Note: the PDK is modified. The flow below ran on ASAP7 with modified .lib files, in which the cells' delays, pin capacitances and power were randomly rescaled. The results are therefore not those of the original ASAP7. The other PDK files (.lef, .gds, wire RC) are unchanged.

**config.mk**
```make
export PLATFORM = asap7
export DESIGN_NAME = addr4u_share_ctrl
export DESIGN_NICKNAME = d
export VERILOG_FILES = /design/src/rtl/addr4u_share_ctrl.sv
export SDC_FILE = /design/constraint.sdc
export NUM_CORES = 1
export LEC_CHECK = 0
export BUFFER_PORTS_ARGS = -buffer_cell BUFx2_ASAP7_75t_R
export CORE_MARGIN = 1
export CORE_UTILIZATION = 30
export CORNER = TC
export CTS_BUF_LIST = BUFx16f_ASAP7_75t_R
export DETAILED_ROUTE_END_ITERATION = 7
export GPL_TIMING_DRIVEN = 0
export PLACE_DENSITY_LB_ADDON = 0.08
export SYNTH_ARGS = -nofsm -noshare
export SYNTH_HDL_FRONTEND = slang
export SYNTH_SLANG_ARGS = --single-unit
export TC_NLDM_LIB_FILES = /design/modified/asap7sc7p5t_AO_RVT_TT_nldm_211120.lib /design/modified/asap7sc7p5t_INVBUF_RVT_TT_nldm_220122.lib /design/modified/asap7sc7p5t_OA_RVT_TT_nldm_211120.lib /design/modified/asap7sc7p5t_SIMPLE_RVT_TT_nldm_211120.lib /design/modified/asap7sc7p5t_SEQ_RVT_TT_nldm_220123.lib
```
**constraint.sdc**
```tcl
# times in ps, capacitances in fF
create_clock -name clk -period 630 [get_ports clk]
set_clock_uncertainty 15 [all_clocks]
set_input_delay 0 -clock clk [delete_from_list [all_inputs] [get_ports clk]]
set_output_delay 0 -clock clk [all_outputs]
set_load 1 [all_outputs]
```
**src/rtl/addr4u_share_ctrl.sv**
```systemverilog
// Round-robin arbiter and sequencer sharing one 4-bit adder between NREQ requesters.
// Every operation runs twice with swapped operands; mismatching pairs are retried.
module addr4u_share_ctrl #(
  parameter int NREQ      = 4,
  parameter int ID_W      = 2,
  parameter int MAX_RETRY = 2
) (
  input  logic              clk,
  input  logic              rst,
  input  logic [NREQ-1:0]   req,
  input  logic [4*NREQ-1:0] req_a,
  input  logic [4*NREQ-1:0] req_b,
  output logic [NREQ-1:0]   gnt,
  output logic [3:0]        adder_a,
  output logic [3:0]        adder_b,
  input  logic [4:0]        adder_o,
  output logic              rsp_valid,
  input  logic              rsp_ready,
  output logic [ID_W-1:0]   rsp_id,
  output logic [4:0]        rsp_sum,
  output logic              rsp_err,
  output logic              busy
);

  localparam int RC_W = (MAX_RETRY < 1) ? 1 : $clog2(MAX_RETRY + 1);

  typedef enum logic [2:0] {IDLE, EXEC1, EXEC2, CHECK, RESP} state_t;

  state_t          state, state_next;
  logic [ID_W-1:0] ptr, win, ptr_next;
  logic [RC_W-1:0] retry;
  logic [3:0]      opa, opb;
  logic [4:0]      r1, r2;
  logic            accept, mismatch, retry_go;

  // First set request bit at or above the pointer, wrapping modulo NREQ.
  function automatic logic [ID_W-1:0] rr_pick(input logic [NREQ-1:0] r,
                                              input logic [ID_W-1:0] p);
    logic [ID_W-1:0] sel;
    logic            hit;
    int              idx;
    sel = '0;
    hit = 1'b0;
    for (int k = 0; k < NREQ; k++) begin
      idx = (int'(p) + k) % NREQ;
      if (!hit && r[ID_W'(idx)]) begin
        hit = 1'b1;
        sel = ID_W'(idx);
      end
    end
    return sel;
  endfunction

  assign win      = rr_pick(req, ptr);
  assign ptr_next = (win == ID_W'(NREQ - 1)) ? '0 : win + 1'b1;
  assign mismatch = (r1 != r2);
  assign retry_go = mismatch && (int'(retry) < MAX_RETRY);

  always_comb begin
    state_next = state;
    adder_a    = '0;
    adder_b    = '0;
    accept     = 1'b0;
    unique case (state)
      IDLE: begin
        if (|req) begin
          accept     = 1'b1;
          state_next = EXEC1;
        end
      end
      EXEC1: begin
        adder_a    = opa;
        adder_b    = opb;
        state_next = EXEC2;
      end
      EXEC2: begin
        adder_a    = opb;
        adder_b    = opa;
        state_next = CHECK;
      end
      CHECK:   state_next = retry_go ? EXEC1 : RESP;
      RESP:    if (rsp_ready) state_next = IDLE;
      default: state_next = IDLE;
    endcase
  end

  always_ff @(posedge clk) begin
    if (rst) begin
      state     <= IDLE;
      ptr       <= '0;
      retry     <= '0;
      gnt       <= '0;
      rsp_valid <= 1'b0;
      rsp_id    <= '0;
      rsp_sum   <= '0;
      rsp_err   <= 1'b0;
      busy      <= 1'b0;
    end else begin
      state <= state_next;
      busy  <= (state_next != IDLE);
      gnt   <= '0;
      if (accept) begin
        gnt    <= NREQ'(1) << win;
        ptr    <= ptr_next;
        retry  <= '0;
        rsp_id <= win;
      end
      if (state == CHECK) begin
        if (retry_go) begin
          retry <= retry + 1'b1;
        end else begin
          rsp_valid <= 1'b1;
          rsp_sum   <= r1;
          rsp_err   <= mismatch;
        end
      end
      if (state == RESP && rsp_ready) rsp_valid <= 1'b0;
    end
  end

  // Operand and result capture: plain data, no reset needed.
  always_ff @(posedge clk) begin
    if (accept) begin
      opa <= req_a[{win, 2'b00} +: 4];
      opb <= req_b[{win, 2'b00} +: 4];
    end
    if (state == EXEC1) r1 <= adder_o;
    if (state == EXEC2) r2 <= adder_o;
  end

endmodule

```
**asap7_excerpts/config.mk**
```make
# Excerpt of asap7/config.mk
# The design's config.mk overrides what is set with ?=.
export DONT_USE_CELLS          = *x1p*_ASAP7* *xp*_ASAP7*
export DONT_USE_CELLS          += SDF* ICG*
export PLACE_DENSITY ?= 0.60
export MIN_ROUTING_LAYER       ?= M2
export MIN_CLK_ROUTING_LAYER   ?= M4
export MAX_ROUTING_LAYER       ?= M7
```
**asap7_excerpts/tech.lef**
```lef
# Excerpt of asap7/lef/asap7_tech_1x_201209.lef
LAYER M2
  TYPE ROUTING ;
  DIRECTION HORIZONTAL ;
  WIDTH 0.018 ;
  PITCH 0.045 0.036 ;
END M2
LAYER M3
  TYPE ROUTING ;
  DIRECTION VERTICAL ;
  PITCH 0.036 ;
  WIDTH 0.018 ;
END M3
LAYER M4
  TYPE ROUTING ;
  DIRECTION HORIZONTAL ;
  PITCH 0.048 ;
  WIDTH 0.024 ;
END M4
LAYER M5
  TYPE ROUTING ;
  DIRECTION VERTICAL ;
  PITCH 0.048 ;
  WIDTH 0.024 ;
END M5
LAYER M6
  TYPE ROUTING ;
  DIRECTION HORIZONTAL ;
  PITCH 0.064 ;
  WIDTH 0.032 ;
END M6
LAYER M7
  TYPE ROUTING ;
  DIRECTION VERTICAL ;
  PITCH 0.064 ;
  WIDTH 0.032 ;
  TYPE ROUTING ;
  DIRECTION VERTICAL ;
END M7
# Excerpt of asap7/lef/asap7sc7p5t_28_R_1x_220121a.lef
SITE asap7sc7p5t
  CLASS CORE ;
  SIZE 0.054 BY 0.270 ;
END asap7sc7p5t
```
**asap7_excerpts/setRC.tcl**
```tcl
# Excerpt of asap7/setRC.tcl
# Resistance in kohm and capacitance in fF, per um of wire. Final timing uses extracted values instead.
set_layer_rc -layer M2 -resistance 4.62311E-02 -capacitance 1.84542E-01
set_layer_rc -layer M3 -resistance 3.63251E-02 -capacitance 1.53955E-01
set_layer_rc -layer M4 -resistance 2.03083E-02 -capacitance 1.89434E-01
set_layer_rc -layer M5 -resistance 1.93005E-02 -capacitance 1.71593E-01
set_layer_rc -layer M6 -resistance 1.18619E-02 -capacitance 1.76146E-01
set_layer_rc -layer M7 -resistance 1.25311E-02 -capacitance 1.47030E-01
set_wire_rc -signal -resistance 3.23151E-02 -capacitance 1.73323E-01
set_wire_rc -clock -resistance 5.13971E-02 -capacitance 1.44549E-01
```
**asap7_excerpts/modified/cells.lib**
```liberty
/* modified .lib: these are not the original PDK's values */
/* An excerpt, not the whole library; the values are the modified ones that the flow read. Cells:
   for some kinds of gate, the type with the most instances after synthesis (run 1). Some cells of
   the worst setup path after layout (run 1) are included. Delay tables are given for some arcs of
   that path, cut to the rows and columns near its slews and loads. Where several tables fit an
   arc's edges, the slowest sets its delay; tables that set no delay on this path are left out. The
   other tables are samples, cut to their first index points. Units and nominal conditions, the same
   in each file, are given once. Everything else is left out. */
/* /design/modified/asap7sc7p5t_AO_RVT_TT_nldm_211120.lib (modified) */
library (asap7sc7p5t_AO_RVT_TT_nldm_211120) {
  delay_model : table_lookup;
  capacitive_load_unit (1,ff);
  leakage_power_unit : "1pW";
  time_unit : "1ps";
  voltage_unit : "1V";
  nom_voltage : 0.7;
  lu_table_template (delay_template_7x7_x1) {
    variable_1 : input_net_transition;
    variable_2 : total_output_net_capacitance;
  }
  power_lut_template (power_template_7x7_x1) {
    variable_1 : input_transition_time;
    variable_2 : total_output_net_capacitance;
  }
  cell (AO21x1_ASAP7_75t_R) {
    area : 0.08748;
    leakage_power () {
      value : 283.919;
    }
    pin (Y) {
      direction : output;
      function : "(A1 * A2) + (B)";
      max_capacitance : 46.08;
      internal_power () {
        related_pin : "B";
        when : "(!A1 * !A2)";
        rise_power (power_template_7x7_x1) {
          index_1 ("5, 10");
          index_2 ("0.72, 1.44");
          values ( \
            "0.0788362, 0.0819983", \
            "0.0755914, 0.0785749" \
          );
        }
      }
    }
    pin (A1) {
      direction : input;
      capacitance : 0.45038;
      rise_capacitance : 0.45038;
      fall_capacitance : 0.443458;
    }
    pin (A2) {
      direction : input;
      capacitance : 0.461716;
      rise_capacitance : 0.461716;
      fall_capacitance : 0.461384;
    }
    pin (B) {
      direction : input;
      capacitance : 0.462297;
      rise_capacitance : 0.457253;
      fall_capacitance : 0.462297;
    }
  }
  cell (AO221x1_ASAP7_75t_R) {
    area : 0.1458;
    pin (Y) {
      direction : output;
      function : "(A1 * A2) + (B1 * B2) + (C)";
      max_capacitance : 46.08;
      timing () {
        related_pin : "C";
        timing_sense : positive_unate;
        timing_type : combinational;
        when : "(A1 * !A2 * B1 * !B2)";
        cell_fall (delay_template_7x7_x1) {
          index_1 ("5, 10");
          index_2 ("0.72, 1.44");
          values ( \
            "22.0018, 24.689", \
            "22.9308, 25.6299" \
          );
        }
      }
    }
    pin (A1) {
      direction : input;
      capacitance : 0.382247;
      rise_capacitance : 0.376586;
      fall_capacitance : 0.382247;
    }
    pin (A2) {
      direction : input;
      capacitance : 0.354461;
      rise_capacitance : 0.352668;
      fall_capacitance : 0.354461;
    }
    pin (B1) {
      direction : input;
      capacitance : 0.419447;
      rise_capacitance : 0.419292;
      fall_capacitance : 0.419447;
    }
    pin (B2) {
      direction : input;
      capacitance : 0.392813;
      rise_capacitance : 0.392813;
      fall_capacitance : 0.388318;
    }
    pin (C) {
      direction : input;
      capacitance : 0.390143;
      rise_capacitance : 0.384954;
      fall_capacitance : 0.390143;
    }
  }
}
/* /design/modified/asap7sc7p5t_INVBUF_RVT_TT_nldm_220122.lib (modified) */
library (asap7sc7p5t_INVBUF_RVT_TT_nldm_211120) {
  lu_table_template (delay_template_7x7_x1) {
    variable_1 : input_net_transition;
    variable_2 : total_output_net_capacitance;
  }
  cell (BUFx2_ASAP7_75t_R) {
    area : 0.0729;
    leakage_power () {
      value : 313.78;
    }
    pin (Y) {
      direction : output;
      function : "A";
      max_capacitance : 92.16;
    }
    pin (A) {
      direction : input;
      capacitance : 0.45948;
      rise_capacitance : 0.45948;
      fall_capacitance : 0.459438;
    }
  }
  cell (BUFx6f_ASAP7_75t_R) {
    area : 0.1458;
    pin (Y) {
      direction : output;
      function : "A";
      max_capacitance : 184.32;
      timing () {
        related_pin : "A";
        timing_sense : positive_unate;
        timing_type : combinational;
        cell_fall (delay_template_7x7_x1) {
          index_1 ("10, 20, 40");
          index_2 ("5.76, 11.52");
          values ( \
            "19.1388, 22.7555", \
            "22.5397, 26.1568", \
            "28.4182, 32.161" \
          );
        }
      }
    }
    pin (A) {
      direction : input;
      capacitance : 1.03447;
      rise_capacitance : 1.03345;
      fall_capacitance : 1.03447;
    }
  }
  cell (INVx1_ASAP7_75t_R) {
    area : 0.04374;
    leakage_power () {
      value : 83.3888;
    }
    pin (Y) {
      direction : output;
      function : "!A";
      max_capacitance : 46.08;
    }
    pin (A) {
      direction : input;
      capacitance : 0.564134;
      rise_capacitance : 0.564134;
      fall_capacitance : 0.563879;
    }
  }
  cell (INVx2_ASAP7_75t_R) {
    area : 0.05832;
    pin (Y) {
      direction : output;
      function : "!A";
      max_capacitance : 92.16;
      timing () {
        related_pin : "A";
        timing_sense : negative_unate;
        timing_type : combinational;
        cell_rise (delay_template_7x7_x1) {
          index_1 ("20, 40, 80");
          index_2 ("1.44, 2.88, 5.76");
          values ( \
            "8.52444, 11.4108, 16.001", \
            "11.4491, 15.4643, 21.4146", \
            "15.4192, 20.9768, 29.3372" \
          );
        }
      }
    }
    pin (A) {
      direction : input;
      capacitance : 1.08546;
      rise_capacitance : 1.08546;
      fall_capacitance : 1.08437;
    }
  }
}
/* /design/modified/asap7sc7p5t_OA_RVT_TT_nldm_211120.lib (modified) */
library (asap7sc7p5t_OA_RVT_TT_nldm_211120) {
  lu_table_template (delay_template_7x7_x1) {
    variable_1 : input_net_transition;
    variable_2 : total_output_net_capacitance;
  }
  power_lut_template (power_template_7x7_x1) {
    variable_1 : input_transition_time;
    variable_2 : total_output_net_capacitance;
  }
  cell (OA211x2_ASAP7_75t_R) {
    area : 0.11664;
    leakage_power () {
      value : 248.76;
    }
    pin (Y) {
      direction : output;
      function : "(A1 * B * C) + (A2 * B * C)";
      max_capacitance : 92.16;
      timing () {
        related_pin : "A1";
        timing_sense : positive_unate;
        timing_type : combinational;
        cell_rise (delay_template_7x7_x1) {
          index_1 ("5, 10");
          index_2 ("1.44, 2.88");
          values ( \
            "20.8394, 24.1558", \
            "21.9555, 25.2762" \
          );
        }
      }
      internal_power () {
        related_pin : "C";
        when : "(!A1 * A2 * B)";
        rise_power (power_template_7x7_x1) {
          index_1 ("5, 10, 20");
          index_2 ("1.44, 2.88");
          values ( \
            "0.217117, 0.224248", \
            "0.214843, 0.222135", \
            "0.213223, 0.219956" \
          );
        }
      }
    }
    pin (A1) {
      direction : input;
      capacitance : 0.522258;
      rise_capacitance : 0.516942;
      fall_capacitance : 0.522258;
    }
    pin (A2) {
      direction : input;
      capacitance : 0.553092;
      rise_capacitance : 0.552817;
      fall_capacitance : 0.553092;
    }
    pin (B) {
      direction : input;
      capacitance : 0.421379;
      rise_capacitance : 0.421379;
      fall_capacitance : 0.414677;
    }
    pin (C) {
      direction : input;
      capacitance : 0.432766;
      rise_capacitance : 0.432766;
      fall_capacitance : 0.423566;
    }
  }
}
/* /design/modified/asap7sc7p5t_SIMPLE_RVT_TT_nldm_211120.lib (modified) */
library (asap7sc7p5t_SIMPLE_RVT_TT_nldm_211120) {
  lu_table_template (delay_template_7x7_x1) {
    variable_1 : input_net_transition;
    variable_2 : total_output_net_capacitance;
  }
  cell (AND3x1_ASAP7_75t_R) {
    area : 0.08748;
    leakage_power () {
      value : 199.505;
    }
    pin (Y) {
      direction : output;
      function : "(A * B * C)";
      max_capacitance : 46.08;
      timing () {
        related_pin : "B";
        timing_sense : positive_unate;
        timing_type : combinational;
        cell_fall (delay_template_7x7_x1) {
          index_1 ("20, 40");
          index_2 ("0.72, 1.44");
          values ( \
            "21.1414, 24.0092", \
            "26.6074, 29.5806" \
          );
        }
      }
    }
    pin (A) {
      direction : input;
      capacitance : 0.513087;
      rise_capacitance : 0.512519;
      fall_capacitance : 0.513087;
    }
    pin (B) {
      direction : input;
      capacitance : 0.481123;
      rise_capacitance : 0.481123;
      fall_capacitance : 0.470758;
    }
    pin (C) {
      direction : input;
      capacitance : 0.480492;
      rise_capacitance : 0.480492;
      fall_capacitance : 0.469171;
    }
  }
  cell (NAND2x1_ASAP7_75t_R) {
    area : 0.08748;
    leakage_power () {
      value : 227.176;
    }
    pin (Y) {
      direction : output;
      function : "(!A) + (!B)";
      max_capacitance : 46.08;
      timing () {
        related_pin : "A";
        timing_sense : negative_unate;
        timing_type : combinational;
        cell_rise (delay_template_7x7_x1) {
          index_1 ("5, 10");
          index_2 ("0.72, 1.44");
          values ( \
            "12.9714, 16.6766", \
            "15.1156, 18.9425" \
          );
        }
      }
    }
    pin (A) {
      direction : input;
      capacitance : 0.752539;
      rise_capacitance : 0.752539;
      fall_capacitance : 0.725018;
    }
    pin (B) {
      direction : input;
      capacitance : 0.752652;
      rise_capacitance : 0.751521;
      fall_capacitance : 0.752652;
    }
  }
  cell (NOR2x1_ASAP7_75t_R) {
    area : 0.08748;
    leakage_power () {
      value : 121.453;
    }
    pin (Y) {
      direction : output;
      function : "(!A * !B)";
      max_capacitance : 46.08;
      timing () {
        related_pin : "A";
        timing_sense : negative_unate;
        timing_type : combinational;
        cell_rise (delay_template_7x7_x1) {
          index_1 ("5, 10");
          index_2 ("0.72, 1.44");
          values ( \
            "7.40693, 9.64603", \
            "8.60691, 10.8637" \
          );
        }
      }
    }
    pin (A) {
      direction : input;
      capacitance : 0.871183;
      rise_capacitance : 0.838456;
      fall_capacitance : 0.871183;
    }
    pin (B) {
      direction : input;
      capacitance : 0.884947;
      rise_capacitance : 0.884947;
      fall_capacitance : 0.882798;
    }
  }
  cell (OR3x1_ASAP7_75t_R) {
    area : 0.08748;
    leakage_power () {
      value : 167.937;
    }
    pin (Y) {
      direction : output;
      function : "(A) + (B) + (C)";
      max_capacitance : 46.08;
    }
    pin (A) {
      direction : input;
      capacitance : 0.425886;
      rise_capacitance : 0.425886;
      fall_capacitance : 0.424377;
    }
    pin (B) {
      direction : input;
      capacitance : 0.398205;
      rise_capacitance : 0.390055;
      fall_capacitance : 0.398205;
    }
    pin (C) {
      direction : input;
      capacitance : 0.398411;
      rise_capacitance : 0.389501;
      fall_capacitance : 0.398411;
    }
  }
  cell (OR4x1_ASAP7_75t_R) {
    area : 0.10206;
    pin (Y) {
      direction : output;
      function : "(A) + (B) + (C) + (D)";
      max_capacitance : 46.08;
      timing () {
        related_pin : "D";
        timing_sense : positive_unate;
        timing_type : combinational;
        cell_fall (delay_template_7x7_x1) {
          index_1 ("5, 10, 20");
          index_2 ("0.72, 1.44, 2.88");
          values ( \
            "42.9086, 47.6714, 55.3921", \
            "44.091, 48.8391, 56.5586", \
            "46.2723, 51.0449, 58.7636" \
          );
        }
      }
    }
    pin (A) {
      direction : input;
      capacitance : 0.429246;
      rise_capacitance : 0.429246;
      fall_capacitance : 0.426599;
    }
    pin (B) {
      direction : input;
      capacitance : 0.397336;
      rise_capacitance : 0.389573;
      fall_capacitance : 0.397336;
    }
    pin (C) {
      direction : input;
      capacitance : 0.394399;
      rise_capacitance : 0.386661;
      fall_capacitance : 0.394399;
    }
    pin (D) {
      direction : input;
      capacitance : 0.408407;
      rise_capacitance : 0.39945;
      fall_capacitance : 0.408407;
    }
  }
  cell (XOR2x2_ASAP7_75t_R) {
    area : 0.16038;
    leakage_power () {
      value : 332.62;
    }
    pin (Y) {
      direction : output;
      function : "(A * !B) + (!A * B)";
      max_capacitance : 92.16;
      timing () {
        related_pin : "A";
        timing_sense : positive_unate;
        timing_type : combinational;
        when : "!B";
        cell_rise (delay_template_7x7_x1) {
          index_1 ("5, 10");
          index_2 ("1.44, 2.88, 5.76");
          values ( \
            "19.9337, 23.3144, 29.1083", \
            "20.9776, 24.3559, 30.1497" \
          );
        }
      }
    }
    pin (A) {
      direction : input;
      capacitance : 0.73667;
      rise_capacitance : 0.671318;
      fall_capacitance : 0.73667;
    }
    pin (B) {
      direction : input;
      capacitance : 0.777625;
      rise_capacitance : 0.777625;
      fall_capacitance : 0.77147;
    }
  }
}
/* /design/modified/asap7sc7p5t_SEQ_RVT_TT_nldm_220123.lib (modified) */
library (asap7sc7p5t_SEQ_RVT_TT_nldm_220123) {
  lu_table_template (delay_template_7x7) {
    variable_1 : input_net_transition;
    variable_2 : total_output_net_capacitance;
  }
  power_lut_template (passive_power_template_7x1) {
    variable_1 : input_transition_time;
  }
  cell (DFFHQNx1_ASAP7_75t_R) {
    area : 0.2916;
    leakage_power () {
      value : 613.398;
    }
    pin (QN) {
      direction : output;
      function : "IQN";
      max_capacitance : 46.08;
      timing () {
        related_pin : "CLK";
        timing_sense : non_unate;
        timing_type : rising_edge;
        cell_fall (delay_template_7x7) {
          index_1 ("5, 10");
          index_2 ("2.88, 5.76");
          values ( \
            "43.6192, 52.8147", \
            "44.9055, 54.1013" \
          );
        }
      }
    }
    pin (CLK) {
      direction : input;
      capacitance : 0.389284;
      rise_capacitance : 0.389063;
      fall_capacitance : 0.389284;
      internal_power () {
        when : "(!D * !QN)";
        fall_power (passive_power_template_7x1) {
          index_1 ("5, 10");
          values ( \
            "0.751726, 0.747231" \
          );
        }
      }
    }
    pin (D) {
      direction : input;
      capacitance : 0.458234;
      rise_capacitance : 0.458234;
      fall_capacitance : 0.455679;
    }
    ff (IQN,IQNN) {
      clocked_on : "CLK";
      next_state : "!D";
    }
  }
}
```
# results with the modified .lib
## Word level (Yosys, flattened, before mapping)

Cells that the tools add are included.

| word-level totals | value |
|---|---|
| output and inout bits | 22 |
| register bits after elaboration | 39 |
| word-level logic and storage cells | 79 |
| input bits | 44 |

| cells by class | value |
|---|---|
| add/sub/neg operators | 5 |
| magnitude comparators | 5 |
| bitwise logic cells | 2 |
| shift operators | 3 |
| reductions and logical operators | 14 |
| equal/unequal tests | 6 |
| multiplexer cells | 31 |

Operators with widths:

| operator | number |
|---|---|
| $shiftx A16 B5 Y4 | 2 |
| $lt A2 B4 Y1 const B | 4 |
| $mux W2 | 8 |
| $pmux W4 S2 | 2 |
| $pmux W3 S5 | 1 |
| $mux W1 | 13 |
| $mux W3 | 3 |
| $bmux W1 S2 | 4 |
| $add A2 B1 Y2 const B | 3 |
| $eq A3 B2 Y1 const B | 2 |
| $logic_and A1 B1 Y1 | 5 |
| $ne A5 B5 Y1 | 1 |
| $add A2 B2 Y2 const B | 2 |
| $reduce_or A2 Y1 | 2 |
| $reduce_or A4 Y1 | 1 |
| $shl A1 B2 Y4 const A | 1 |
| $eq A3 B1 Y1 const B | 1 |
| $eq A3 B3 Y1 const B | 1 |
| $logic_not A1 Y1 | 3 |
| $logic_not A3 Y1 | 1 |
| $reduce_bool A3 Y1 | 1 |
| $eq A2 B2 Y1 const B | 1 |
| $lt A2 B2 Y1 const B | 1 |
| $not A1 Y1 | 2 |
| $reduce_and A2 Y1 | 1 |

## Logic depth before layout (Yosys ltp)

Gate-level depths: netlist (run 1).

| logic depth | value |
|---|---|
| depth in word-level cells | 15 |
| mapped depth | 8 |
| depth with buffers taken out | 5 |

## Worst setup path after synthesis (run 1)

No wires, ideal clock.

| timing path | value |
|---|---|
| kind | register to register |
| from | register ptr[1] |
| to | register gnt[3] |
| cell stages (with the launch flop) | 8 |
| period minus slack after synthesis | 261.9 ps |
| arrival | 236.8 ps |
| path buffers | 2 |
| data required time | 604.9 ps |
| library setup time | 10.1 ps |
| path slack | 368.1 ps |
| path through | DFFHQNx1 > AND3x1 > AO221x1 > BUFx6f > OR3x2 > BUFx6f > OR4x1 > INVx2 |

| on the way | value |
|---|---|
| longest elaborated chain between the ends | 14 |
| elaborated cells on any way between the ends | 29 |
| those cells by class | 3 x add/sub; 1 x shift; 19 x mux; 6 x reduce/logical |

RTL lines:

| what | RTL line | source |
|---|---|---|
| from (decl) | 30 | `logic [ID_W-1:0] ptr, win, ptr_next;` |
| from (signal assigned) | 104 | `ptr <= ptr_next;` |
| parallel branches: the longest is 12 deep, another holds $add A2 B1 Y2 | n/a |  |
| $mux W2 (*) | 46 | `if (!hit && r[ID_W'(idx)]) begin` |
| $shl A1 B2 Y4 (*) | 103 | `gnt <= NREQ'(1) << win;` |
| to (signal assigned) | 103 |  |
| to (decl) | 13 | `output logic [NREQ-1:0] gnt,` |

Mark *: on every way between the ends. The select of a mux whose other input is x is not followed.
A chain may end at the register's enable or synchronous reset.

## Worst setup path in the final report (run 1)

Same ends and word-level chain as after synthesis.

## The excerpt's cells in the synthesized netlist (run 1)

Cells by type:

| cell type | number | total area (µm²) |
|---|---|---|
| DFFHQNx1 | 39 | 11.372 |
| INVx1 | 36 | 1.575 |
| OA211x2 | 25 | 2.916 |
| AO21x1 | 20 | 1.750 |
| BUFx2 | 18 | 1.312 |
| NOR2x1 | 15 | 1.312 |
| AND3x1 | 13 | 1.137 |
| AO221x1 | 12 | 1.750 |
| OR3x1 | 10 | 0.875 |
| NAND2x1 | 7 | 0.612 |
| XOR2x2 | 4 | 0.642 |
| BUFx6f | 3 | 0.437 |
| OR4x1 | 3 | 0.306 |
| INVx2 | 1 | 0.058 |
| types not in the excerpt (12) | 53 | 6.867 |
| total | 259 | 32.922 |

## Cell delays on the worst setup path of the routed design (run 1)

With extracted wires. A load is pins plus wire; the timer also models wire resistance, so a delay can differ from the table's value at that load.

| launch | value |
|---|---|
| kind | register to register |
| clock arrival at the launching flip-flop | 36.9 ps |

Arc by arc:

| cell type | arc | edges | wire delay to the input (ps) | input transition (ps) | load capacitance (fF) | cell delay (ps) | arrival at the output (ps) |
|---|---|---|---|---|---|---|---|
| DFFHQNx1 | CLK->QN | rise->fall | 0.0 | 9.4 | 4.67 | 50.1 | 87.0 |
| AND3x1 | B->Y | fall->fall | 0.8 | 36.6 | 0.49 | 24.7 | 112.6 |
| AO221x1 | C->Y | fall->fall | 0.0 | 7.9 | 1.33 | 24.8 | 137.4 |
| BUFx6f | A->Y | fall->fall | 0.1 | 12.5 | 10.68 | 22.2 | 159.7 |
| OR3x2 | C->Y | fall->fall | 1.6 | 18.4 | 3.44 | 50.5 | 211.9 |
| BUFx6f | A->Y | fall->fall | 0.4 | 25.7 | 7.22 | 24.7 | 237.0 |
| OR4x1 | D->Y | fall->fall | 1.3 | 14.0 | 1.15 | 47.8 | 286.1 |
| INVx2 | A->Y | fall->rise | 0.1 | 20.4 | 0.52 | 6.7 | 292.9 |

| at the end point | value |
|---|---|
| arrival | 292.9 ps |
| data required time | 644.1 ps |
| path slack | 351.2 ps |

# results with the modified .lib
==> results of run 1 <==
## final timing paths
path,from,end,slack (ps)
max,ptr[1]$_SDFFE_PP0P_,gnt[3]$_SDFF_PP0_,351
min,req_a[4],opa[0]$_DFFE_PP_,0.07
max reg2reg,ptr[1]$_SDFFE_PP0P_,gnt[3]$_SDFF_PP0_,351
min reg2reg,r2[2]$_DFFE_PP_,r2[2]$_DFFE_PP_,34
## worst max-delay path, delay by kind of cell (launching register included)
kind            cells  cell delay, ps
compound gates      1              25
simple gates        3             123
flops               1              50
buf+inv             3              54
## cells by family (layout without fill, tap and decap cells)
kind of cell / after synthesis / after routing
simple gates: 58 / 58
buf+inv: 63 / 156
xor+xnor: 4 / 4
flops: 39 / 39
compound gates: 95 / 95
## placed cells by master (no fill, tap or decap), types with 7 or more instances in the layout
| cell | netlist | routed |
|---|---|---|
| OAI22x1 | 8 | 8 |
| NAND2x1 | 7 | 7 |
| AO221x1 | 12 | 12 |
| BUFx2 | 18 | 103 |
| AND3x1 | 13 | 13 |
| INVx1 | 36 | 38 |
| OA211x2 | 25 | 25 |
| AO21x1 | 20 | 20 |
| OR3x1 | 10 | 10 |
| OA21x2 | 17 | 17 |
| OA31x2 | 9 | 9 |
| NOR2x1 | 15 | 15 |
| DFFHQNx1 | 39 | 39 |
## per-layer routing
metal / vias up / part of all wire (%) / wire, um
M3: 103 / 43 / 319
M2: 1349 / 44 / 326
M7: - / 0 / 0
M6: 0 / 0 / 0
M4: 33 / 7.9 / 58
M1: 1098 / - / -
M5: 0 / 4.5 / 33
## cell usage after synthesis, drive strengths merged
cell,instances
NAND2,7
AND3,13
OR4,3
AOI21,1
DFFHQN,39
OA211,25
XOR2,4
AO32,1
BUF,26
AND4,3
OR3,11
INV,37
OA21,17
AO21,20
OA31,9
AND2,6
AO221,12
NOR2,15
AOI211,2
OAI22,8
## cell type report
class / instances / area (um2)
Sequential cell: 39 / 11.37
Timing Repair Buffer: 85 / 6.197
Fill cell: 548 / 63.85
Buffer: 26 / 2.216
Multi-Input combinational cell: 157 / 17.70
Clock buffer: 5 / 1.604
Inverter: 37 / 1.633
Tap cell: 76 / 2.216
Clock inverter: 3 / 0.1458
## repair_timing
item,in CTS,in global routing
endpoints found under the hold margin,21,0
hold buffers,21,0
setup endpoints to repair,0,0
## power by group through the flow
stage	clock, mW	sequential [mW]	combinational [mW]
floorplan	0	0.169	0.114
global placement	0	0.171	0.137
detailed placement	0	0.171	0.137
CTS	0.0720	0.169	0.140
global route	0.0745	0.171	0.148
finish	0.0709	0.169	0.139
## flip-flops by register name, indices dropped and copies added (netlist names), 2 cells and up
register  flops
r2            5
gnt           4
r1            5
ptr           2
rsp_id        2
retry         2
rsp_sum       5
state         3
opa           4
opb           4
==> summary.md, run 1 <==
## Status
- **run status** complete, no violations

## STA
- **count of endpoints failing hold in the final timing report** 0
- **post-layout minimum cycle time** 278.8 ps
- **highest clock rate** 3.587 GHz
- **unrepaired setup endpoints after global routing** false
- **setup_tns** 0 ps
- **Final period util** 44.25%
- **Relative slew margins** 79.22%
- **max-slew violation total from the final report** 0
- **minimum setup slack in the final design** 351.2 ps
- **Worst-Margin Slew** 66.49 ps
- **hold_ws** 0.07080 ps
- **Final setup viols** 0

## Drt
- **Total Routed Length** 737 um
- **DRC errors left** 0
- **total via count in the routed design** 2583
- **number of vias per cell after detailed routing** 6.035
- **iteration count of the initial detailed-routing pass** 3
- **wire length per cell after detailed routing** 1.722 um
- **number of DRC violations after detailed-routing iteration 0** 55
- **count of antenna-violating nets left after detailed routing** 0

## Worst setup path
- **startpoint types** register
- **worst path arrival time** 293 ps
- **kind of end point of the critical path** register
- **Critical Path Slowest Stage Cell** OR3x2
- **most used cell along the critical path** BUFx6f
- **delay of the slowest cell on the worst path** 51 ps
- **kind of critical path** register to register
- **worst-path cell chain** AND3x1 -> AO221x1 -> BUFx6f -> OR3x2 -> BUFx6f -> OR4x1 -> INVx2
- **worst endpoint required time** 644 ps
- **worst-case reg-to-reg path depth** 7
- **maximum fanout along the worst path** 10

## Synthesis
- **Post-Syn Area per Cell** 0.1271 um2
- **count of cell types in the netlist** 26
- **area share of the leading cell type in the synthesized netlist** 34.54%
- **number of standard cells after synthesis** 259
- **synthesized netlist net count** 303
- **Yosys Warn Count** 1
- **area of the mapped netlist** 32.92 um2
- **largest family of logic cells by synthesized area** compound AO/OA/AOI/OAI gates
- **area share of fa/ha/maj cells after synthesis** 0%
- **area share of xor/xnor cells in the synthesized design** 1.949%
- **fraction of the mapped netlist area in compound gates** 36.05%
- **post-synthesis cell type with the largest combined area** DFFHQNx1
- **top area cells in the synthesized netlist** DFFHQNx1 (35%), OA211x2 (8.9%), OA31x2 (6.0%)
- **count of state elements after synthesis** 39
- **share of synthesized area occupied by flip-flops and latches** 34.54%
- **Simple-Gate Fraction of Synth Area** 15.77%

## Die
- **starting utilization of the core area** 30.79%
- **Die Y** 12.48 um
- **total I/O pin count** 66
- **die span in x** 12.48 um
- **die area** 155.6 um2
- **core region area** 106.9 um2
- **Rows** 38

## Job
- **MaxCap Viol Count** 0

## Power and ir drop
- **leakage power figure** 79.79 nW
- **switching power of the nets** 105.4 uW
- **largest voltage drop on the vdd net** 2.838 mV
- **final total power** 378.8 uW
- **combinational group share of total power** 36.6%
- **part of the total power dissipated in the clock network** 18.7%
- **switching share of power** 27.83%
- **PD cells** 8792 nW/um2
- **cell-internal power** 273.3 uW
- **relative contribution of sequential cells to total power** 44.6%

## Layout
- **fin util** 40.29%
- **number of standard cells in the layout, taps in and fillers out** 428
- **proportion of layout cells with a drive suffix above 1** 51.42%
- **area grow syn2layout** 30.87%
- **final cell area excluding filler cells** 43.08 um2
- **ANT cells** 0
- **Total Nets Final** 395

## CTS
- **H-Tree Level Count** 2
- **number of sinks handled by clock tree synthesis** 39
- **worst skew pair latency** 38 ps
- **number of buffers added for setup after CTS** 0
- **Root Buffer Master** BUFx16f
- **register clock-pin slew on the reported worst setup and hold paths** 9 ps
- **number of instances resized during post-cts repair** 0
- **TritonCTS clock tree** done
- **Num CTS Buffers** 5
- **buffer depth of the longest clock path** 2

## Placed design
- **final HPWL from detailed placement** 569.4 um
- **worst setup slack before clock tree synthesis** 354.3 ps
- **number of buffer cells added on primary ports** 64
- **Cell Count Post-Placement** 399
- **instance area after placement** 39.80 um2
- **final weighted congestion of routability-driven global placement** 0.5283

## GRT
- **most heavily used metal layer in global routing** M2
- **GR Util M3** 11.03%
- **largest net degree at the start of global routing** 12
- **M2 layer usage reported by global route** 14.41%
- **GR Layer Usage M4** 2.513%
- **Remaining Overflow, GRT** 0
- **number of global-route vias before repair** 2584
- **global-route wire length before repair** 1.206 mm
- **total routing usage reported by global routing** 6.147%

## Min path
- **path class of the lowest-slack min-delay path** input pin to register
- **hold path cells** 4

No activity file was read; power rests on OpenSTA's default activity.
==> run 2, diff against run 1 <==
==> constraint.sdc (replaced) <==
# times in ps, capacitances in fF
create_clock -name clk -period 240 [get_ports clk]
set_clock_uncertainty 15 [all_clocks]
set_input_delay 0 -clock clk [delete_from_list [all_inputs] [get_ports clk]]
set_output_delay 0 -clock clk [all_outputs]
set_load 1 [all_outputs]
# results with the modified .lib
==> summary.md, run 2 (synthesis results as in run 1) <==
## Layout
- **final cell area excluding filler cells** 44.06 um2
- **Regs by FF count** r1 x5, r2 x5, rsp_sum x5
- **proportion of layout cells with a drive suffix above 1** 53.33%
- **area grow syn2layout** 33.83%
- **leading cell type in the layout, fill and taps excluded** BUFx2
- **number of filler cells placed in the layout** 575
- **most used cells in the layout excluding fill and tap cells** BUFx2 (99), DFFHQNx1 (38), INVx1 (36)
- **Total Nets Final** 404
- **ANT cells** 0

## Job
- **MaxCap Viol Count** 0

## Die
- **core region area** 106.9 um2
- **die span in x** 12.48 um
- **starting utilization of the core area** 30.79%
- **total I/O pin count** 66
- **die area** 155.6 um2
- **Rows** 38
- **Die Y** 12.48 um

## Placed design
- **final weighted congestion of routability-driven global placement** 0.5296
- **final HPWL from detailed placement** 579.5 um
- **instance area after placement** 39.80 um2
- **number of buffer cells added on primary ports** 64

## Power and ir drop
- **switching power of the nets** 275.9 uW
- **combinational group share of total power** 36.5%
- **relative contribution of sequential cells to total power** 44.9%
- **leakage power figure** 84.60 nW
- **PD cells** 22440 nW/um2
- **part of the total power dissipated in the clock network** 18.6%
- **cell-internal power** 712.6 uW
- **largest voltage drop on the vdd net** 6.300 mV
- **final total power** 988.6 uW
- **switching share of power** 27.91%

## Worst setup path
- **startpoint types** register
- **critical path buffer and inverter count** 4
- **maximum fanout along the worst path** 6
- **worst reg2reg startpoint** ptr[0]$_SDFFE_PP0P_
- **delay of the slowest cell on the worst path** 48 ps
- **kind of critical path** register to register
- **Reg-to-Reg End** gnt[3]$_SDFF_PP0_
- **most used cell along the critical path** BUFx6f
- **Critical Path Slowest Stage Cell** DFFHQNx1
- **worst path arrival time** 260 ps
- **kind of cell adding the most delay to the critical path** simple AND/OR/NAND/NOR gates
- **worst-case reg-to-reg path depth** 7
- **kind of end point of the critical path** register
- **worst endpoint required time** 253 ps
- **flop-to-flop setup slack** -7 ps
- **worst-path cell chain** INVx1 -> AND3x1 -> BUFx6f -> OR3x2 -> BUFx6f -> OR4x1 -> INVx2

## GRT
- **total routing usage reported by global routing** 6.179%
- **largest net degree at the start of global routing** 19
- **number of global-route vias before repair** 2626
- **Remaining Overflow, GRT** 0
- **global-route wire length before repair** 1.222 mm

## Drt
- **M2 wire length** 342 um
- **Total Routed Length** 768 um
- **number of DRC violations after detailed-routing iteration 0** 70
- **total length of routed M4 wires** 60 um
- **iteration count of the initial detailed-routing pass** 3
- **number of vias per cell after detailed routing** 6.041
- **DRC errors left** 0
- **count of antenna-violating nets left after detailed routing** 0
- **wire length per cell after detailed routing** 1.761 um
- **amount of wire on M3 after detailed routing** 329 um
- **total via count in the routed design** 2634

## CTS
- **register clock-pin slew on the reported worst setup and hold paths** 9 ps
- **number of sinks handled by clock tree synthesis** 39
- **worst skew pair latency** 37 ps
- **Num CTS Buffers** 5
- **TritonCTS clock tree** done
- **buffer depth of the longest clock path** 2
- **H-Tree Level Count** 2
- **Root Buffer Master** BUFx16f

## STA
- **count of endpoints failing hold in the final timing report** 0
- **Final period util** 103.1%
- **hold_ws** 0.1018 ps
- **minimum setup slack in the final design** -7.392 ps
- **Worst-Margin Slew** 69.00 ps
- **Relative slew margins** 78.44%
- **highest clock rate** 4.042 GHz
- **post-layout minimum cycle time** 247.4 ps
- **unrepaired setup endpoints after global routing** true
- **Final setup viols** 2
- **max-slew violation total from the final report** 0

## Status
- **violated checks** negative setup slack
- **run status** complete, but fails checks

## Min path
- **hold path cells** 4
- **WHS Endpoint** opa[0]$_DFFE_PP_
- **hold_sp** req_a[4]
- **path class of the lowest-slack min-delay path** input pin to register

==> run 2: worst min-delay path, cell delays in order <==
cell and delay (ps):
BUFx2 14, BUFx2 16, AO21x1 14, AO221x1 16
==> run 2: per-layer routing <==
layer / vias up / share of wire [%] / GRT usage (%)
M1: 1115 / - / -
M2: 1363 / 45 / 14.34
M3: 123 / 43 / 11.51
M4: 33 / 7.8 / 2.330
M5: 0 / 4.6 / 2.139
M6: 0 / 0 / 0
M7: - / 0 / 0
==> run 2: worst max path at each step <==
| stage | end | cells after the start | startpoint |
|---|---|---|---|
| 3_5_place_dp | gnt[3]$_SDFF_PP0_ | 7 | ptr[1]$_SDFFE_PP0P_ |
| 3_3_place_gp | gnt[3]$_SDFF_PP0_ | 7 | ptr[1]$_SDFFE_PP0P_ |
| 6_report | gnt[3]$_SDFF_PP0_ | 7 | ptr[0]$_SDFFE_PP0P_ |
| 5_1_grt | gnt[3]$_SDFF_PP0_ | 7 | ptr[0]$_SDFFE_PP0P_ |
| 2_1_floorplan | gnt[3]$_SDFF_PP0_ | 7 | ptr[1]$_SDFFE_PP0P_ |
| 4_1_cts | opa[1]$_DFFE_PP_ | 8 | ptr[0]$_SDFFE_PP0P_ |
==> run 2: layout make-up <==
cell class | count | area [um2] | area share [%]
well taps | 76 | 2.216 | 5.030
multi-input cells | 157 | 17.70 | 40.17
clock inverters | 2 | 0.1021 | 0.2316
inverters | 37 | 1.648 | 3.739
plain buffers | 16 | 1.429 | 3.243
clock buffers | 5 | 1.604 | 3.640
repair buffers | 104 | 7.975 | 18.10
flip-flops and latches | 39 | 11.39 | 25.84
==> run 2: metrics by stage <==
| step | util [%] | std cells | setup TNS [ps] | setup slack [ps] |
|---|---|---|---|---|
| after floorplan | - | 259 | -74.48 | -14.30 |
| after global placement | 37.22 | 399 | -237.7 | -32.03 |
| after detailed placement | 37.22 | 399 | -204.8 | -28.78 |
| after CTS | 40.58 | 429 | -75.81 | -15.06 |
| after global routing | 41.21 | 436 | -47.59 | -16.26 |
| final | 41.21 | 436 | -8.996 | -7.392 |
==> run 2: timing repair <==
action                     in CTS  in global routing
pin swaps                       8                  4
setup buffers                   5                  9
hold endpoints to repair       23                  0
setup endpoints to repair      20                 22
resized for setup               4                  6
cloned                          1                  0
hold buffers                   25                  0
==> run 2: power by group through the flow <==
| stage | clock network, mW | logic (mW) | registers, mW |
|---|---|---|---|
| after floorplan | 0 | 0.299 | 0.444 |
| after global placement | 0 | 0.359 | 0.450 |
| after detailed placement | 0 | 0.359 | 0.450 |
| after CTS | 0.187 | 0.362 | 0.444 |
| after global routing | 0.194 | 0.382 | 0.447 |
| final | 0.184 | 0.361 | 0.444 |
==> run 3, diff against run 2 <==
--- a/config.mk
+++ b/config.mk
@@ -5,7 +5,7 @@
 export SDC_FILE = /design/constraint.sdc
 export NUM_CORES = 1
 export LEC_CHECK = 0
-export BUFFER_PORTS_ARGS = -buffer_cell BUFx2_ASAP7_75t_R
+export BUFFER_PORTS_ARGS = -buffer_cell BUFx4_ASAP7_75t_R
 export CORE_MARGIN = 1
 export CORE_UTILIZATION = 30
 export CORNER = TC
@@ -13,6 +13,7 @@
 export DETAILED_ROUTE_END_ITERATION = 7
 export GPL_TIMING_DRIVEN = 0
 export PLACE_DENSITY_LB_ADDON = 0.08
+export SETUP_SLACK_MARGIN = 30.0
 export SYNTH_ARGS = -nofsm -noshare
 export SYNTH_HDL_FRONTEND = slang
 export SYNTH_SLANG_ARGS = --single-unit
# results with the modified .lib
==> summary.md, run 3 (synthesis results as in run 1) <==
## Status
- **run status** complete, but fails checks
- **violated checks** negative setup slack

## Min path
- **path class of the lowest-slack min-delay path** input pin to register
- **hold path cells** 4

## Worst setup path
- **delay of the slowest cell on the worst path** 45 ps
- **Critical Path Slowest Stage Cell** DFFHQNx1
- **worst-case reg-to-reg path depth** 8
- **worst-path cell chain** AND3x1 -> AO221x1 -> BUFx6f -> OR3x2 -> BUFx3 -> AO21x1 -> AO221x1 -> BUFx3
- **kind of end point of the critical path** register
- **startpoint of the worst setup timing path** ptr[0]$_SDFFE_PP0P_
- **worst reg2reg startpoint** ptr[0]$_SDFFE_PP0P_
- **flop-to-flop setup slack** -6 ps
- **worst setup path endpoint** opb[0]$_DFFE_PP_
- **worst endpoint required time** 258 ps
- **worst path arrival time** 264 ps
- **Reg-to-Reg End** opb[0]$_DFFE_PP_
- **maximum fanout along the worst path** 4
- **startpoint types** register
- **kind of critical path** register to register

## Die
- **total I/O pin count** 66
- **die span in x** 12.48 um
- **Die Y** 12.48 um
- **starting utilization of the core area** 30.79%
- **die area** 155.6 um2
- **core region area** 106.9 um2
- **Rows** 38

## Power and ir drop
- **PD cells** 22420 nW/um2
- **combinational group share of total power** 42.5%
- **cell-internal power** 790.0 uW
- **switching power of the nets** 295.2 uW
- **part of the total power dissipated in the clock network** 17.0%
- **largest voltage drop on the vdd net** 6.428 mV
- **relative contribution of sequential cells to total power** 40.5%
- **switching share of power** 27.20%
- **leakage power figure** 105.5 nW

## Drt
- **amount of wire on M3 after detailed routing** 326 um
- **DRC errors left** 0
- **total via count in the routed design** 2700
- **count of antenna-violating nets left after detailed routing** 0
- **iteration count of the initial detailed-routing pass** 3
- **M2 wire length** 340 um
- **total length of routed M4 wires** 66 um
- **wire length per cell after detailed routing** 1.722 um
- **Total Routed Length** 768 um
- **number of vias per cell after detailed routing** 6.054
- **number of DRC violations after detailed-routing iteration 0** 102

## CTS
- **worst skew pair latency** 37 ps
- **number of sinks handled by clock tree synthesis** 39
- **TritonCTS clock tree** done
- **Num CTS Buffers** 5
- **register clock-pin slew on the reported worst setup and hold paths** 9 ps
- **H-Tree Level Count** 2
- **Root Buffer Master** BUFx16f
- **buffer depth of the longest clock path** 2

## STA
- **highest clock rate** 4.062 GHz
- **max-slew violation total from the final report** 0
- **post-layout minimum cycle time** 246.2 ps
- **Relative slew margins** 86.18%
- **count of endpoints failing hold in the final timing report** 0
- **setup_tns** -46.29 ps
- **minimum setup slack in the final design** -6.163 ps
- **Final period util** 102.6%
- **Worst-Margin Slew** 44.21 ps
- **unrepaired setup endpoints after global routing** true
- **Final setup viols** 10

## Layout
- **Regs by FF count** r1 x5, r2 x5, rsp_sum x5
- **area taken by flip-flops and latches** 11.37 um2
- **number of filler cells placed in the layout** 553
- **fin util** 45.28%
- **multi-input combinational cell area** 17.95 um2
- **proportion of layout cells with a drive suffix above 1** 55.68%
- **ANT cells** 0
- **Total Nets Final** 413
- **leading cell type in the layout, fill and taps excluded** BUFx4
- **area grow syn2layout** 47.08%
- **most used cells in the layout excluding fill and tap cells** BUFx4 (56), DFFHQNx1 (39), INVx1 (36)

## GRT
- **largest net degree at the start of global routing** 12
- **Remaining Overflow, GRT** 0
- **number of global-route vias before repair** 2617
- **total routing usage reported by global routing** 6.150%
- **global-route wire length before repair** 1.218 mm

## Placed design
- **number of buffer cells added on primary ports** 64
- **final HPWL from detailed placement** 569.4 um
- **final weighted congestion of routability-driven global placement** 0.5183

## Job
- **MaxCap Viol Count** 0

## run 3: per-layer routing
metal | global-route usage, % | share of wire (%)
M7 | 0 | 0
M6 | 0 | 0
M5 | 2.139 | 4.3
M4 | 2.775 | 8.6
M3 | 10.93 | 42
M2 | 14.47 | 44
## run 3: power groups by stage
| stage | Clock, mW | Combinational (mW) | Sequential [mW] |
|---|---|---|---|
| floorplan | 0 | 0.304 | 0.444 |
| global placement | 0 | 0.379 | 0.450 |
| detailed placement | 0 | 0.378 | 0.450 |
| CTS | 0.188 | 0.446 | 0.441 |
| global route | 0.193 | 0.483 | 0.444 |
| finish | 0.185 | 0.461 | 0.440 |
## run 3: worst min path at each step
stage / to / slack (ps) / startpoint
finish: opb[1]$_DFFE_PP_ / 5 / req_b[5]
global route: opa[3]$_DFFE_PP_ / 6 / req_a[7]
CTS: opa[3]$_DFFE_PP_ / 5 / req_a[7]
detailed placement: state[1]$_SDFF_PP0_ / 7 / rst
global placement: state[1]$_SDFF_PP0_ / 7 / rst
floorplan: r2[0]$_DFFE_PP_ / -9 / adder_o[0]
## run 3: critical path, delay by kind of cell (launching register included)
kind                   cells  cell delay (ps)
and+or+nand+nor            2               66
AOI/OAI and AO/OA          3               60
buffers and inverters      3               56
DFF                        1               45
## run 3: timing repair
item	in CTS	in global routing
hold endpoints to repair	15	0
endpoints found under the setup margin	30	34
setup buffers	20	3
pin swaps	23	16
cloned	3	0
resized for setup	42	13
hold buffers	13	0
## run 3: cell type report
class / instances / share of cell area (%)
plain buffers: 26 / 5.992
multi-input cells: 157 / 37.07
flip-flops and latches: 39 / 23.49
inverters: 37 / 3.433
clock inverters: 3 / 0.3011
well taps: 76 / 4.577
clock buffers: 5 / 3.312
repair buffers: 103 / 21.83
## run 3: through the flow
| step | area, um2 | hold WS (ps) | cells | total power, mW | worst slack, ps |
|---|---|---|---|---|---|
| 6_report | 48.42 | 5.317 | 446 | 1.085 | -6.163 |
| 5_1_grt | 48.42 | 5.854 | 446 | 1.120 | -11.71 |
| 4_1_cts | 47.55 | 4.737 | 443 | 1.075 | -8.236 |
| 3_5_place_dp | 41.80 | 7.221 | 399 | 0.8277 | -26.95 |
| 3_3_place_gp | 41.80 | 7.416 | 399 | 0.8290 | -29.06 |
| 2_1_floorplan | 33.05 | -9.389 | 259 | 0.7477 | -13.97 |
